### src/rtl/pi_loop_filter_geared.sv
// pi_loop_filter_geared: two-stage geared PI loop filter driving the ADPLL DCO.
// Define LF_ANTIWINDUP_EN to hold the integrator while the output is pinned on a rail.
module pi_loop_filter_geared #(
  parameter int ERROR_WIDTH   = 8,
  parameter int DCO_CC_WIDTH  = 9,
  parameter int KP_WIDTH      = 4,
  parameter int KP_FRAC_WIDTH = 2,
  parameter int KI_WIDTH      = 6,
  parameter int KI_FRAC_WIDTH = 5,
  parameter int ACC_GUARD     = 4,
  parameter int LOCK_THRESH   = 2,
  parameter int UNLOCK_THRESH = 8,
  parameter int LOCK_COUNT    = 16
) (
  input  logic                           gen_clk_i,
  input  logic                           reset_n_i,
  input  logic                           clear_i,
  input  logic [KP_WIDTH-1:0]            kp_acq_i,
  input  logic [KI_WIDTH-1:0]            ki_acq_i,
  input  logic [KP_WIDTH-1:0]            kp_trk_i,
  input  logic [KI_WIDTH-1:0]            ki_trk_i,
  input  logic signed [ERROR_WIDTH-1:0]  error_i,
  input  logic                           error_valid_i,
  output logic signed [DCO_CC_WIDTH-1:0] dco_cc_o,
  output logic                           dco_cc_valid_o,
  output logic                           locked_o,
  output logic                           sat_o
);

  localparam int PW   = ERROR_WIDTH + KP_WIDTH;
  localparam int IW   = ERROR_WIDTH + KI_WIDTH;
  localparam int AW   = IW + ACC_GUARD;
  localparam int SW   = AW + 2;
  localparam int SH   = KI_FRAC_WIDTH - KP_FRAC_WIDTH;
  localparam int CNTW = (LOCK_COUNT > 1) ? $clog2(LOCK_COUNT) : 1;
  localparam int EW1  = ERROR_WIDTH + 1;

  localparam logic signed [AW-1:0] ACC_MAX = {1'b0, {(AW-1){1'b1}}};
  localparam logic signed [AW-1:0] ACC_MIN = {1'b1, {(AW-1){1'b0}}};
  localparam logic signed [AW:0]   ACC_MAX_X = (AW+1)'(ACC_MAX);
  localparam logic signed [AW:0]   ACC_MIN_X = (AW+1)'(ACC_MIN);
  localparam logic signed [SW-1:0] HALF = SW'(2 ** (KI_FRAC_WIDTH - 1));
  localparam logic signed [SW-1:0] CC_MAX = SW'((2 ** (DCO_CC_WIDTH - 1)) - 1);
  localparam logic signed [SW-1:0] CC_MIN = ~CC_MAX;
  localparam logic [CNTW-1:0]      CNT_LAST = CNTW'(LOCK_COUNT - 1);

  typedef enum logic {ACQ = 1'b0, TRACK = 1'b1} state_t;

  state_t                 state;
  logic [CNTW-1:0]        cnt;
  logic                   s1_valid;
  logic signed [PW-1:0]   s1_p;
  logic signed [IW-1:0]   s1_i;
  logic signed [AW-1:0]   acc;

  logic [KP_WIDTH-1:0]    kp_sel;
  logic [KI_WIDTH-1:0]    ki_sel;
  logic signed [PW-1:0]   p_mul;
  logic signed [IW-1:0]   i_mul;
  logic [EW1-1:0]         err_ext;
  logic [EW1-1:0]         err_abs;
  logic                   in_lock;
  logic                   out_lock;

  logic signed [AW:0]     acc_sum;
  logic signed [AW-1:0]   acc_int;
  logic signed [AW-1:0]   acc_next;
  logic signed [SW-1:0]   r_out;
  logic [DCO_CC_WIDTH-1:0] cc_next;
  logic                   sat_next;

  function automatic logic signed [SW-1:0] round_sum(
    input logic signed [PW-1:0] p,
    input logic signed [AW-1:0] a
  );
    logic signed [SW-1:0] s;
    s = (SW'(p) <<< SH) + SW'(a) + HALF;
    return s >>> KI_FRAC_WIDTH;
  endfunction

  assign kp_sel = (state == TRACK) ? kp_trk_i : kp_acq_i;
  assign ki_sel = (state == TRACK) ? ki_trk_i : ki_acq_i;
  assign p_mul  = PW'(error_i) * $signed(PW'(kp_sel));
  assign i_mul  = IW'(error_i) * $signed(IW'(ki_sel));

  // One extra bit so that -2^(ERROR_WIDTH-1) has a representable magnitude
  assign err_ext  = {error_i[ERROR_WIDTH-1], error_i};
  assign err_abs  = error_i[ERROR_WIDTH-1] ? (~err_ext + 1'b1) : err_ext;
  assign in_lock  = err_abs <= EW1'(LOCK_THRESH);
  assign out_lock = err_abs > EW1'(UNLOCK_THRESH);

  always_comb begin
    acc_sum = (AW+1)'(acc) + (AW+1)'(s1_i);
    acc_int = acc_sum[AW-1:0];
    if (acc_sum > ACC_MAX_X)
      acc_int = ACC_MAX;
    else if (acc_sum < ACC_MIN_X)
      acc_int = ACC_MIN;
  end

`ifdef LF_ANTIWINDUP_EN
  logic signed [SW-1:0] r_int;
  logic                 hold;

  assign r_int = round_sum(s1_p, acc_int);
  assign hold  = ((r_int > CC_MAX) && !s1_i[IW-1] && (s1_i != '0)) ||
                 ((r_int < CC_MIN) && s1_i[IW-1]);
  assign acc_next = hold ? acc : acc_int;
`else
  assign acc_next = acc_int;
`endif

  always_comb begin
    r_out    = round_sum(s1_p, acc_next);
    cc_next  = r_out[DCO_CC_WIDTH-1:0];
    sat_next = 1'b0;
    if (r_out > CC_MAX) begin
      cc_next  = CC_MAX[DCO_CC_WIDTH-1:0];
      sat_next = 1'b1;
    end else if (r_out < CC_MIN) begin
      cc_next  = CC_MIN[DCO_CC_WIDTH-1:0];
      sat_next = 1'b1;
    end
  end

  assign locked_o = (state == TRACK);

  always_ff @(posedge gen_clk_i or negedge reset_n_i) begin
    if (!reset_n_i) begin
      state          <= ACQ;
      cnt            <= '0;
      s1_valid       <= 1'b0;
      s1_p           <= '0;
      s1_i           <= '0;
      acc            <= '0;
      dco_cc_o       <= '0;
      dco_cc_valid_o <= 1'b0;
      sat_o          <= 1'b0;
    end else if (clear_i) begin
      state          <= ACQ;
      cnt            <= '0;
      s1_valid       <= 1'b0;
      s1_p           <= '0;
      s1_i           <= '0;
      acc            <= '0;
      dco_cc_valid_o <= 1'b0;
      sat_o          <= 1'b0;
    end else begin
      s1_valid       <= error_valid_i;
      dco_cc_valid_o <= s1_valid;
      if (error_valid_i) begin
        s1_p <= p_mul;
        s1_i <= i_mul;
        unique case (state)
          ACQ: begin
            if (!in_lock) cnt <= '0;
            else if (cnt == CNT_LAST) begin
              state <= TRACK;
              cnt   <= '0;
            end else cnt <= cnt + CNTW'(1);
          end
          TRACK: begin
            if (!out_lock) cnt <= '0;
            else if (cnt == CNT_LAST) begin
              state <= ACQ;
              cnt   <= '0;
            end else cnt <= cnt + CNTW'(1);
          end
        endcase
      end
      if (s1_valid) begin
        acc      <= acc_next;
        dco_cc_o <= cc_next;
        sat_o    <= sat_next;
      end
    end
  end

endmodule

### config.mk
export PLATFORM = asap7
export DESIGN_NAME = pi_loop_filter_geared
export DESIGN_NICKNAME = d
export VERILOG_FILES = /design/src/rtl/pi_loop_filter_geared.sv
export SDC_FILE = /design/constraint.sdc
export NUM_CORES = 1
export LEC_CHECK = 0
export BUFFER_PORTS_ARGS = -buffer_cell BUFx2_ASAP7_75t_R
export CAP_MARGIN = 20
export CORE_MARGIN = 3
export CORE_UTILIZATION = 50
export CORNER = WC
export CTS_CLUSTER_SIZE = 30
export DETAILED_ROUTE_END_ITERATION = 16
export GPL_TIMING_DRIVEN = 1
export PLACE_DENSITY = 0.69
export SYNTH_ARGS = -nofsm -noshare
export SYNTH_HDL_FRONTEND = slang
export SYNTH_SLANG_ARGS = --single-unit
### constraint.sdc
# times in ps, capacitances in fF
create_clock -name gen_clk_i -period 3180 [get_ports gen_clk_i]
set_input_delay 318 -clock gen_clk_i [delete_from_list [all_inputs] [get_ports gen_clk_i]]
set_output_delay 318 -clock gen_clk_i [all_outputs]
set_load 0.5 [all_outputs]
* Word level (Yosys, flattened, before mapping) *
Cells that the tools add are included.
W data, S select, Z words.

storage, ports and cells
  bits in registers = 61
  input port bits = 32
  output and inout port bits = 12
  logic and storage cells = 61

operators by class
  add/sub/neg operators = 5
  $mul = 2
  $lt $le $gt $ge = 6
  eq/ne operators = 1
  mux-type cells = 32
  bitwise logic cells = 3
  reduce and logical (&&, ||, !) cells = 3

operator list
  cell                     number
  $mux W18                 4
  $mux W14                 2
  $mux W9                  3
  $mux W12                 2
  $mux W4                  6
  $add A19 B6 Y20 const B  1
  $add A15 B18 Y19         1
  $add A18 B14 Y19         1
  $gt A19 B18 Y1 const B   1
  $lt A19 B18 Y1 const B   1
  $gt A15 B9 Y1 const B    1
  $lt A15 B9 Y1 const B    1
  $mul A8 B7 Y14           1
  $mul A8 B5 Y12           1
  $mux W1                  12
  $add A9 B1 Y9 const B    1
  $gt A9 B4 Y1 const B     1
  $le A9 B2 Y1 const B     1
  $not A9 Y9               1
  $pmux W4 S2              1
  $mux W6                  1
  $add A4 B1 Y4 const B    1
  $eq A4 B4 Y1 const B     1
  $reduce_bool A2 Y1       2
  other kinds (3)          4

* Logic depth before layout (Yosys ltp) *
Gate-level depths: netlist of the first run.

  word-level depth = 11
  mapped depth = 28
  mapped depth without buffers = 25

* Worst setup path after synthesis of the first run *
Ideal clock, no wire load.

  path kind = flip-flop to flip-flop
  start point = register acc[6]
  end point = register dco_cc_o[2]
  setup time = 34.9 ps
  arrival time = 1316.6 ps
  data required time = 3145.1 ps
  setup slack = 1828.4 ps
  stages on the path, launching flop included = 28
  path buffers = 2
  period minus slack after synthesis = 1351.6 ps
  path through = DFFASRHQNx1 > XOR2x2 > AND4x1 > AND2x2 > OAI21x1 > AO21x1 > AND2x2 > OR4x1 > AO21x1 > OA21x2 > FAx1 > BUFx2 > OR2x2 > BUFx6f > AND4x1 > AOI221x1 > AO21x1 > AND2x2 > FAx1 > MAJx2 > OA211x2 > AO211x2 > OAI21x1 > AO21x1 > XOR2x2 > NOR3x1 > AOI211x1 > AO211x2

between the ends
  longest elaborated chain between the ends = 9
  elaborated cells on any way between the ends = 11
  those cells by class = 3 x add/sub; 4 x order compare; 4 x mux

RTL lines
  what                    RTL line  RTL
  start, declared         54        logic signed [AW-1:0] acc;
  start signal, assigned  172       acc <= acc_next;
  $add A18 B14 Y19 *      93        acc_sum = (AW+1)'(acc) + (AW+1)'(s1_i);
  $lt A19 B18 Y1          97        else if (acc_sum < ACC_MIN_X)
  $mux W18                97
  $mux W18 *              95        if (acc_sum > ACC_MAX_X)
  $add A15 B18 Y19 *      77        s = (SW'(p) <<< SH) + SW'(a) + HALF;
  $add A19 B6 Y20 *       77
  $lt A15 B9 Y1           120       end else if (r_out < CC_MIN) begin
  $mux W9                 120
  $mux W9 *               117       if (r_out > CC_MAX) begin
  end signal, assigned    173       dco_cc_o <= cc_next;
  end, declared           24        output logic signed [DCO_CC_WIDTH-1:0] dco_cc_o,

Every way passes the cells marked *; elsewhere a longest branch is shown, timed or not.
A chain may end at the register's enable or synchronous reset.

* Worst setup path after layout of the first run *
  start point = register acc[6]
  end point = register dco_cc_o[5]

The elaborated chain is that of the path after synthesis.

==> results of run 1 <==
-- worst max path at each step --
stage / from / end / slack [ps]
finish: acc[6] / dco_cc_o[5] / 1502
global route: acc[6] / dco_cc_o[4] / 1445
CTS: acc[6] / dco_cc_o[5] / 1506
detailed placement: acc[6] / dco_cc_o[6] / 1518
global placement: acc[6] / dco_cc_o[4] / 1546
floorplan: acc[6] / dco_cc_o[2] / 1828
-- power by group --
part / total [mW] / switching [mW] / internal [mW]
Combinational: 0.123 / 0.0606 / 0.0608
Clock: 0.0136 / 0.00662 / 0.00699
Sequential: 0.0232 / 0.00474 / 0.0184
-- flip-flops by register name (all words and copies together) (netlist names) --
| signal | cells |
|---|---|
| acc | 18 |
| cnt | 4 |
| dco_cc_o | 9 |
| dco_cc_valid_o | 1 |
| locked_o | 1 |
| s1_i | 14 |
| s1_p | 12 |
| s1_valid | 1 |
| sat_o | 1 |
-- per-layer routing --
metal	global-route usage [%]	up-vias	wire, µm
M4	1.43	34	217
M1	-	3598	-
M2	14.2	5382	1020
M5	1.26	0	43
M3	14.0	378	1450
M7	0	-	0
M6	0	0	0
-- cell usage in the layout (no fill, tap or decap), types with 2 or more instances in the layout --
cell / count
AND2x2: 116
AND3x1: 47
AND4x1: 17
AO211x2: 10
AO21x1: 54
AO221x1: 6
AO221x2: 5
AO22x1: 13
AO31x2: 7
AO32x1: 4
AOI211x1: 16
AOI21x1: 26
AOI221x1: 2
AOI22x1: 3
BUFx10: 2
BUFx2: 50
BUFx4: 9
DFFASRHQNx1: 61
FAx1: 53
INVx1: 129
MAJx2: 32
NAND2x1: 83
NAND3x1: 9
NOR2x1: 37
NOR3x1: 5
OA211x2: 32
OA21x2: 36
OA22x2: 2
OA31x2: 5
OAI21x1: 19
OAI22x1: 8
OR2x2: 19
OR3x1: 30
OR4x1: 17
TIEHIx1: 61
XNOR2x2: 77
XOR2x2: 33
-- cell families (layout without fill, tap and decap cells) --
| family | count (synthesis) | in the layout | share of synthesized area (%) |
|---|---|---|---|
| AND/OR/NAND/NOR | 386 | 386 | 26.2 |
| AO/OA/AOI/OAI | 250 | 250 | 23.4 |
| buffers and inverters | 211 | 193 | 9.00 |
| XOR/XNOR | 111 | 111 | 13.2 |
| adder cells (fa/ha/maj) | 85 | 85 | 11.1 |
| flip-flops | 61 | 61 | 17.1 |
| other | 1 | 61 | 0.0323 |
-- area by class of cell --
type | instances | area, µm² | area share [%]
Tie cell | 61 | 2.67 | 1.90
Sequential cell | 61 | 23.1 | 16.5
Multi-Input combinational cell | 832 | 99.9 | 71.3
Clock inverter | 2 | 0.175 | 0.125
Tap cell | 120 | 3.50 | 2.50
Clock buffer | 14 | 1.55 | 1.10
Inverter | 129 | 5.64 | 4.03
Timing Repair Buffer | 48 | 3.51 | 2.51
-- per-stage QoR --
step                instances  utilization [%]
CTS                      1267             52.7
detailed placement       1251             52.0
global placement         1251             52.0
finish                   1267             52.7
global route             1267             52.7
floorplan                1165                -
==> results.md, run 1 <==
* Core Region at 266 µm²
* Slew Viols, Final at 0
* Post-synthesis sequential area ratio at between 10% and 20%
* Synth area leader: DFFASRHQNx1
* Io pins at 44
* Post-DP HPWL at around 2.3 mm
* Critical path class: reg -> reg
* Setup Fix Bufs, Post-CTS at 0
* Syn Inst Count at approximately 1100
* Number of DRC markers in iteration 0 at 246
* Post-CTS sizing at 0
* Crit path max-delay cell type: FAx1
* Worst-Skew Late Latency at 95 ps
* Rows at 60
* Routed len/inst at ~2.2 µm
* Leak Pwr at around 1400 nW
* Worst R2R Setup Slack at ~1500 ps
* Residual DRC count at 0
* Least-Margin Pin Slew at 296 ps
* Global Route Usage Sum at 6.44%
* Nature of the critical path endpoint: flip-flop
* CP Max Fanout at 29
* Top cells by area, synth: DFFASRHQNx1 17%, XNOR2x2 9.1%, FAx1 8.0%
* Fin. Hold Viols at 0
* Hold_ws at 93.3 ps
* Pin count of the biggest net entering global routing at 35
* Starting Density at about 51%
* Beginning of the worst hold path: cnt[3]
* Worst path bufs/invs at 0
* CP delay by family, top: compound AO/OA/AOI/OAI gates
* Reg2reg end: dco_cc_o[5]
* Clock Skew at roughly 7.1 ps
* Share of the synthesized area in the top cell type at 17.1%
* Share of cells above drive strength 1 at 38.7%
* First-pass GRT wire length at 4.33 mm
* CTS buffer count at 9
* Status: complete, no violations
* Synth warnings at 1
* CP max stage delay at 261 ps
* Max Cap Violations at 0
* Min-Delay Path Depth at 1
* Share of synthesized registers carrying an async set or reset at 100%
* Worst-path cell chain: XOR2x2 > AND4x1 > AND2x2 > OAI21x1 > AO21x1 > AND2x2 > OR4x1 > AO21x1 > OA21x2 > FAx1 > OR2x2 > OA211x2 > AOI221x1 > NAND2x1 > XNOR2x2 > OA31x2 > OR4x1 > AO211x2 > AOI21x1 > AO21x2 > XOR2x2 > NOR3x1 > AOI211x1 > AO211x2
* Clock transition at path regs at around 34 ps
* P per Cell Area at between 1000 and 1500 mW/mm²
* Vias at 9392
* Fillcell total at roughly 1400
* Crit start category: flip-flop
* Cell Area, Placed at 138 µm²
* Vias in the first global route at about 8600
* Final worst slack at ~1500 ps
* Finished Cell Area at ~140 µm²
* Max-slew headroom at under 10%
* Reg2Reg Depth at 24
* H-tree depth at 3
* Stages on worst setup path at 24
* Final setup viols at 0
* CP Data Required Time at between 3000 and 4000 ps
* Setup TNS Final at 0 ps
* Syn Area/Cell at approximately 0.12 µm²
* Worst hold path class: reg -> reg
* Top post-synthesis cells by count: 129 x INVx1, 116 x AND2x2, 83 x NAND2x1, 77 x XNOR2x2, 76 x BUFx2
* Grt ovf at 0
* CTS root buf: BUFx4
* Via density at 7.41
* Hold buffer count at CTS at 0
* Tmin final at 1678 ps
* Arr. time, crit path at roughly 1700 ps
* Fmax at slightly below 600 MHz
* Place WS at around 1500 ps
* Number of synthesized register bits at between 60 and 70
* N_diodes at 0
* Routability cong. at between 0.5 and 0.6
* ANT nets after route at 0
* I/O Buffers at 43
* Count leader, synth: INVx1
* Die Wd at approximately 22 µm
* Final WL at 2.73 mm
* Crit Reg-Reg Startpoint: acc[6]
* Die Height at roughly 22 µm
* Clk sinks at 61
* Dominant synthesized flop cell: DFFASRHQNx1
* WHS Endpoint: cnt[3]
* Max VDD drop at between 700 and 800 µV
* Overall power at ~160 µW
* Pre-antenna DRT Iters at 3
* Post-synthesis cell type count at 46
* Final cycle utilization of the critical path at a little over half
* Area grow syn2layout at 3.57%
* Mapped cell area at around 140 µm²
* Unrepaired setup endpoints after global routing: no
* Max clock buf depth at 2
* CTS tree: built
* Final net count at ~1200
* Die area at just over 500 µm²
(Power assumes the default switching activity.)
==> run 2, diff against run 1 <==
--- a/config.mk
+++ b/config.mk
@@ -13,7 +13,7 @@
 export CTS_CLUSTER_SIZE = 30
 export DETAILED_ROUTE_END_ITERATION = 16
 export GPL_TIMING_DRIVEN = 1
-export PLACE_DENSITY = 0.69
+export PLACE_DENSITY = 0.72
 export SYNTH_ARGS = -nofsm -noshare
 export SYNTH_HDL_FRONTEND = slang
 export SYNTH_SLANG_ARGS = --single-unit
==> constraint.sdc (replaced) <==
# times in ps, capacitances in fF
create_clock -name gen_clk_i -period 1385 [get_ports gen_clk_i]
set_input_delay 138.5 -clock gen_clk_i [delete_from_list [all_inputs] [get_ports gen_clk_i]]
set_output_delay 138.5 -clock gen_clk_i [all_outputs]
set_load 0.5 [all_outputs]
==> results.md, run 2 (synthesis gave the netlist of run 1 again) <==
* N_diodes at 0 (unchanged)
* Via density at 7.24 (was 7.41)
* Routed len/inst at 2.02 µm (was 2.16 µm)
* Max-slew headroom at 33.2% (was 7.55%)
* Rows at 60 (unchanged)
* Die Wd at 22.4 µm (unchanged)
* Post-DP HPWL at 2.18 mm (was 2.25 mm)
* Number of DRC markers in iteration 0 at 229 (was 246)
* Clock Skew at 6.05 ps (was 7.09 ps)
* Pin count of the biggest net entering global routing at 34 (was 35)
* Vias at 9378 (was 9392)
* Reg2reg end: dco_cc_o[7] (was dco_cc_o[5])
* P per Cell Area at 2580 mW/mm² (was 1140 mW/mm²)
* CTS root buf: BUFx4 (unchanged)
* Register with the most flip-flops: acc (unchanged)
* Most common library cell in the layout ignoring fill and taps: INVx1 (unchanged)
* Nature of the critical path endpoint: flip-flop (unchanged)
* Worst R2R Setup Slack at 33 ps (was 1502 ps)
* H-tree depth at 3 (unchanged)
* CP Max Fanout at 23 (was 29)
* Final setup viols at 0 (unchanged)
* Fmax at 740 MHz (was 596 MHz)
* Die Height at 22.4 µm (unchanged)
* ANT nets after route at 0 (unchanged)
* Crit start category: flip-flop (unchanged)
* Biggest regs: acc x18, s1_i x14, s1_p x12 (unchanged)
* Max Cap Violations at 0 (unchanged)
* Die area at 504 µm² (unchanged)
* Final WL at 2.61 mm (was 2.73 mm)
* Arr. time, crit path at 1437 ps (was 1742 ps)
* Starting Density at 50.9% (unchanged)
* Pre-antenna DRT Iters at 4 (was 3)
* Global Route Usage Sum at 6.22% (was 6.44%)
* Worst hold path class: in -> async (was reg -> reg)
* CTS tree: built (unchanged)
* Fin. Hold Viols at 0 (unchanged)
* Vias in the first global route at 8490 (was 8560)
* I/O Buffers at 43 (unchanged)
* Most frequent cells in the layout: 129 x INVx1, 115 x AND2x2, 83 x NAND2x1, 77 x XNOR2x2, 70 x BUFx2 (was 129 x INVx1, 116 x AND2x2, 83 x NAND2x1, 77 x XNOR2x2)
* First-pass GRT wire length at 4.24 mm (was 4.33 mm)
* Reg2Reg Depth at 25 (was 24)
* Routability cong. at 0.570 (was 0.566)
* Residual DRC count at 0 (unchanged)
* Io pins at 44 (unchanged)
* CP Data Required Time at 1470 ps (was 3244 ps)
* CTS buffer count at 9 (unchanged)
* Hold_ws at 56.4 ps (was 93.3 ps)
* Max VDD drop at 1890 µV (was 790 µV)
* Final cycle utilization of the critical path at 97.6% (was 52.8%)
* Area grow syn2layout at 5.32% (was 3.57%)
* Status: complete, no violations (unchanged)
* Hold buffer count at CTS at 0 (unchanged)
* Core Region at 266 µm² (unchanged)
* Max clock buf depth at 2 (unchanged)
* Util after Layout at 53.6% (was 52.7%)
* Least-Margin Pin Slew at 214 ps (was 296 ps)
* Tmin final at 1352 ps (was 1678 ps)
* Clk sinks at 61 (unchanged)
* End of the critical path: dco_cc_o[7] (was dco_cc_o[5])
* Critical path class: reg -> reg (unchanged)
* Leak Pwr at 1440 nW (was 1390 nW)
* Final net count at 1255 (was 1227)
* Crit Reg-Reg Startpoint: acc[3] (was acc[6])
* Fillcell total at 1399 (was 1445)
* Clock transition at path regs at 34 ps (about the same)
* Max reg flops at 18 (unchanged)
* Share of cells above drive strength 1 at 40.3% (was 38.7%)
* Critical path origin: acc[3] (was acc[6])
* Worst-Skew Late Latency at 93 ps (was 95 ps)
* Slew Viols, Final at 0 (unchanged)
* Grt ovf at 0 (unchanged)
run 2: repair_timing:
action / CTS / global route
pin swaps: 2 / 2
setup endpoints to repair: 8 / 9
setup buffers: 1 / 3
gates resized for setup: 0 / 5
run 2: how the worst min path moves through the flow:
stage / start / end / slack [ps] / depth (start not counted)
after floorplan: s1_p[2] / s1_p[2] / 88 / 1
after detailed placement: cnt[3] / cnt[3] / 94 / 1
after global routing: reset_n_i / dco_cc_valid_o / 54 / 1
after global placement: cnt[3] / cnt[3] / 92 / 1
final: reset_n_i / dco_cc_valid_o / 56 / 1
after CTS: reset_n_i / dco_cc_o[4] / 56 / 1
run 2: stage by stage:
| stage | TNS, ps | std cells | setup slack, ps | power (mW) | instance area (µm²) |
|---|---|---|---|---|---|
| after CTS | 0 | 1292 | 3.49 | 0.368 | 142 |
| after global routing | -14.6 | 1295 | -3.57 | 0.384 | 142 |
| after global placement | 0 | 1275 | 1.52 | 0.333 | 140 |
| after detailed placement | -139 | 1275 | -18.2 | 0.336 | 140 |
| final | 0 | 1295 | 33.5 | 0.367 | 142 |
| after floorplan | 0 | 1165 | 33.4 | 0.308 | 138 |
run 2: critical path, stage by stage (launching register included):
cell and delay (ps):
DFFASRHQNx1 106, XOR2x2 69, AND4x1 59, AND2x4 44, OAI21x1 19, AO21x1 37, AND2x2 31, OR4x1 58
AO21x1 34, OA21x2 31, FAx1 94, OR2x2 62, BUFx5 60, AND4x1 43, OR3x1 55, OR3x1 58
XNOR2x1 54, OR4x1 66, OA211x2 61, AOI21x1 37, AO21x2 50, XOR2x2 52, NOR3x1 27, AOI211x1 31
BUFx6f 39, AO221x2 54
run 2: area by class of cell:
class | instances | area (µm²) | area share (%)
tie | 61 | 2.67 | 1.87
multi-input combinational | 832 | 100 | 70.2
clock buffer | 12 | 1.40 | 0.982
clock inverter | 4 | 0.350 | 0.246
tap | 120 | 3.50 | 2.46
inverter | 129 | 5.64 | 3.96
timing repair buffer | 76 | 5.79 | 4.06
sequential | 61 | 23.1 | 16.2
run 2: power breakdown:
group	switching (mW)	total, mW	internal, mW
combinational	0.140	0.284	0.143
sequential	0.00929	0.0516	0.0422
clock	0.0161	0.0317	0.0156
run 2: layer usage:
metal	part of all wire, %	track usage, %	routed length, µm	vias up
M4	12	1.98	302	20
M3	51	12.8	1330	470
M5	1.2	1.11	32	0
M7	0	0	0	-
M6	0	0	0	0
M1	-	-	-	3652
M2	36	14.1	953	5236
==> run 3, diff against run 2 <==
--- a/config.mk
+++ b/config.mk
@@ -14,6 +14,7 @@
 export DETAILED_ROUTE_END_ITERATION = 16
 export GPL_TIMING_DRIVEN = 1
 export PLACE_DENSITY = 0.72
+export SETUP_SLACK_MARGIN = 40.0
 export SYNTH_ARGS = -nofsm -noshare
 export SYNTH_HDL_FRONTEND = slang
 export SYNTH_SLANG_ARGS = --single-unit
==> results.md, run 3 (synthesis gave the netlist of run 1 again) <==
* Status: complete, no violations (unchanged)
* Least-Margin Pin Slew at 209 ps (was 214 ps)
* Pin count of the biggest net entering global routing at 39 (was 34)
* M3 wire len at 1.35 mm (was 1.33 mm)
* Net Sw Power at 166 µW (was 165 µW)
* Worst-Skew Late Latency at 94 ps (was 93 ps)
* Max clock buf depth at 2 (unchanged)
* Die Wd at 22.4 µm (unchanged)
* Vias at 9592 (was 9378)
* Switching Fraction at 45.1% (was 44.9%)
* Starting Density at 50.9% (unchanged)
* Worst hold path class: in -> async (unchanged)
* Max Cap Violations at 0 (unchanged)
* Clock Skew at 6.50 ps (was 6.05 ps)
* Share of cells above drive strength 1 at 40.7% (was 40.3%)
* ANT nets after route at 0 (unchanged)
* Slew Viols, Final at 0 (unchanged)
* CTS buffer count at 9 (unchanged)
* Number of DRC markers in iteration 0 at 238 (was 229)
* Grt ovf at 0 (unchanged)
* Overall power at 369 µW (was 367 µW)
* Flop pwr share at 14.1% (was 14.0%)
* Max VDD drop at 1870 µV (was 1890 µV)
* Via density at 7.38 (was 7.24)
* Dpl cells at 1270 (was 1275)
* H-tree depth at 3 (unchanged)
* Die Height at 22.4 µm (unchanged)
* Vias in the first global route at 8703 (was 8490)
* Gate power share at 77.9% (was 77.3%)
* Register with the most flip-flops: acc (unchanged)
* WL M2 at 984 µm (was 953 µm)
* Global Route Usage Sum at 6.36% (was 6.22%)
* CTS tree: built (unchanged)
* Unrepaired setup endpoints after global routing: no
* Most common library cell in the layout ignoring fill and taps: INVx1 (unchanged)
* N_diodes at 0 (unchanged)
* Final cycle utilization of the critical path at 94.2% (was 97.6%)
* CP Max Fanout at 15 (was 23)
* Worst path bufs/invs at 4 (was 2)
* Fmax at 766 MHz (was 740 MHz)
* Area grow syn2layout at 5.58% (was 5.32%)
* Fin. Hold Viols at 0 (unchanged)
* Hold buffer count at CTS at 0 (unchanged)
* Final WL at 2.67 mm (was 2.61 mm)
* P per Cell Area at 2580 mW/mm² (about the same)
* Arr. time, crit path at 1392 ps (was 1437 ps)
* Max-slew headroom at 34.6% (was 33.2%)
* Io pins at 44 (unchanged)
* I/O Buffers at 43 (unchanged)
* Clock share of power at 8.1% (was 8.6%)
* Post-DP HPWL at 2.18 mm (about the same)
* Crit path max-delay cell type: DFFASRHQNx1 (unchanged)
* Final std cells w/o fill at 1300 (was 1295)
* Final net count at 1260 (was 1255)
* Crit start category: flip-flop (unchanged)
* Nature of the critical path endpoint: flip-flop (unchanged)
* Clock transition at path regs at 35 ps (was 34 ps)
* Die area at 504 µm² (unchanged)
* Routability cong. at 0.588 (was 0.570)
* Tmin final at 1305 ps (was 1352 ps)
* First-pass GRT wire length at 4.34 mm (was 4.24 mm)
* Max reg flops at 18 (unchanged)
* CTS root buf: BUFx4 (unchanged)
* Routed len/inst at 2.06 µm (was 2.02 µm)
* Rows at 60 (unchanged)
* Core Region at 266 µm² (unchanged)
* Biggest regs: acc x18, s1_i x14, s1_p x12 (unchanged)
* Critical path class: reg -> reg (unchanged)
* Pre-antenna DRT Iters at 4 (unchanged)
* Residual DRC count at 0 (unchanged)
* M4 wire len at 308 µm (was 302 µm)
* CP delay by family, top: compound AO/OA/AOI/OAI gates (was simple AND/OR/NAND/NOR gates)
* Leak Pwr at 1440 nW (about the same)
* Clk sinks at 61 (unchanged)
* Most frequent cells in the layout: 129 x INVx1, 115 x AND2x2, 82 x NAND2x1, 77 x XNOR2x2, 75 x BUFx2 (was 129 x INVx1, 115 x AND2x2, 83 x NAND2x1, 77 x XNOR2x2, 70 x BUFx2)
* Int Pwr at 201 µW (about the same)
* CP max stage delay at 113 ps (was 106 ps)
* CP Data Required Time at 1472 ps (was 1470 ps)
* Final setup viols at 0 (unchanged)
-- run 3: power by group through the flow --
stage / sequential (mW) / clock [mW] / combinational (mW)
5_1_grt: 0.0525 / 0.0315 / 0.301
3_5_place_dp: 0.0528 / 0 / 0.282
6_report: 0.0519 / 0.0298 / 0.287
4_1_cts: 0.0520 / 0.0300 / 0.284
2_1_floorplan: 0.0499 / 0 / 0.259
3_3_place_gp: 0.0526 / 0 / 0.280
-- run 3: final cells by class --
cell class / count / area, µm²
Inverter: 129 / 5.64
Tie cell: 61 / 2.67
Clock buffer: 13 / 1.34
Timing Repair Buffer: 81 / 6.15
Multi-Input combinational cell: 832 / 100
Fill cell: 1454 / 123
Tap cell: 120 / 3.50
Clock inverter: 3 / 0.233
Sequential cell: 61 / 23.1
-- run 3: final timing paths --
check                           from              to  slack, ps  cells after the start
min reg2reg                   cnt[3]          cnt[3]         94                      1
min                        reset_n_i  dco_cc_valid_o         63                      1
max reg2reg                  s1_i[3]     dco_cc_o[3]         80                     25
min in group gen_clk_i        cnt[3]          cnt[3]         94                      1
max in group asynchronous  reset_n_i         acc[13]       1136                      2
max                          s1_i[3]     dco_cc_o[3]         80                     25
-- run 3: through the flow --
| stage | hold slack [ps] | setup WS, ps | util [%] | setup TNS [ps] | instance area [µm²] |
|---|---|---|---|---|---|
| CTS | 65.4 | 51.6 | 53.3 | 0 | 142 |
| detailed placement | 94.4 | -4.79 | 52.6 | -34.4 | 140 |
| global route | 64.0 | 43.0 | 53.7 | 0 | 143 |
| global placement | 92.8 | 8.10 | 52.6 | 0 | 140 |
| finish | 63.2 | 80.1 | 53.7 | 0 | 143 |
| floorplan | 87.5 | 42.2 | - | 0 | 138 |
-- run 3: what timing repair did --
| item | 4_1_cts | 5_1_grt |
|---|---|---|
| pin swaps | 2 | 5 |
| setup endpoints to repair | 9 | 9 |
| resized for setup | 1 | 6 |
| setup buffers | 4 | 10 |
-- run 3: worst register-to-register path: stages, from the launching register on --
cell and delay, ps:
DFFASRHQNx1 113, XOR2x2 67, AND4x1 57, AND2x4 44, OAI21x1 20, AO21x1 36
AND2x2 31, OR4x1 58, AO21x1 33, OA21x2 31, FAx1 72, BUFx3 42
BUFx2 45, AND2x4 50, BUFx3 56, OR5x1 73, OA211x2 69, OR3x1 53
OA211x2 56, AOI21x1 37, AO21x2 51, XOR2x2 52, NOR3x1 28, AOI211x1 31
BUFx6f 39, AO221x2 55
-- run 3: metal layers --
layer,global-route usage (%),up-vias,share of wire [%]
M7,0,-,0
M6,0,0,0
M5,1.08,0,1.3
M4,2.17,25,12
M3,13.0,527,50
M2,14.5,5378,37
M1,-,3662,-
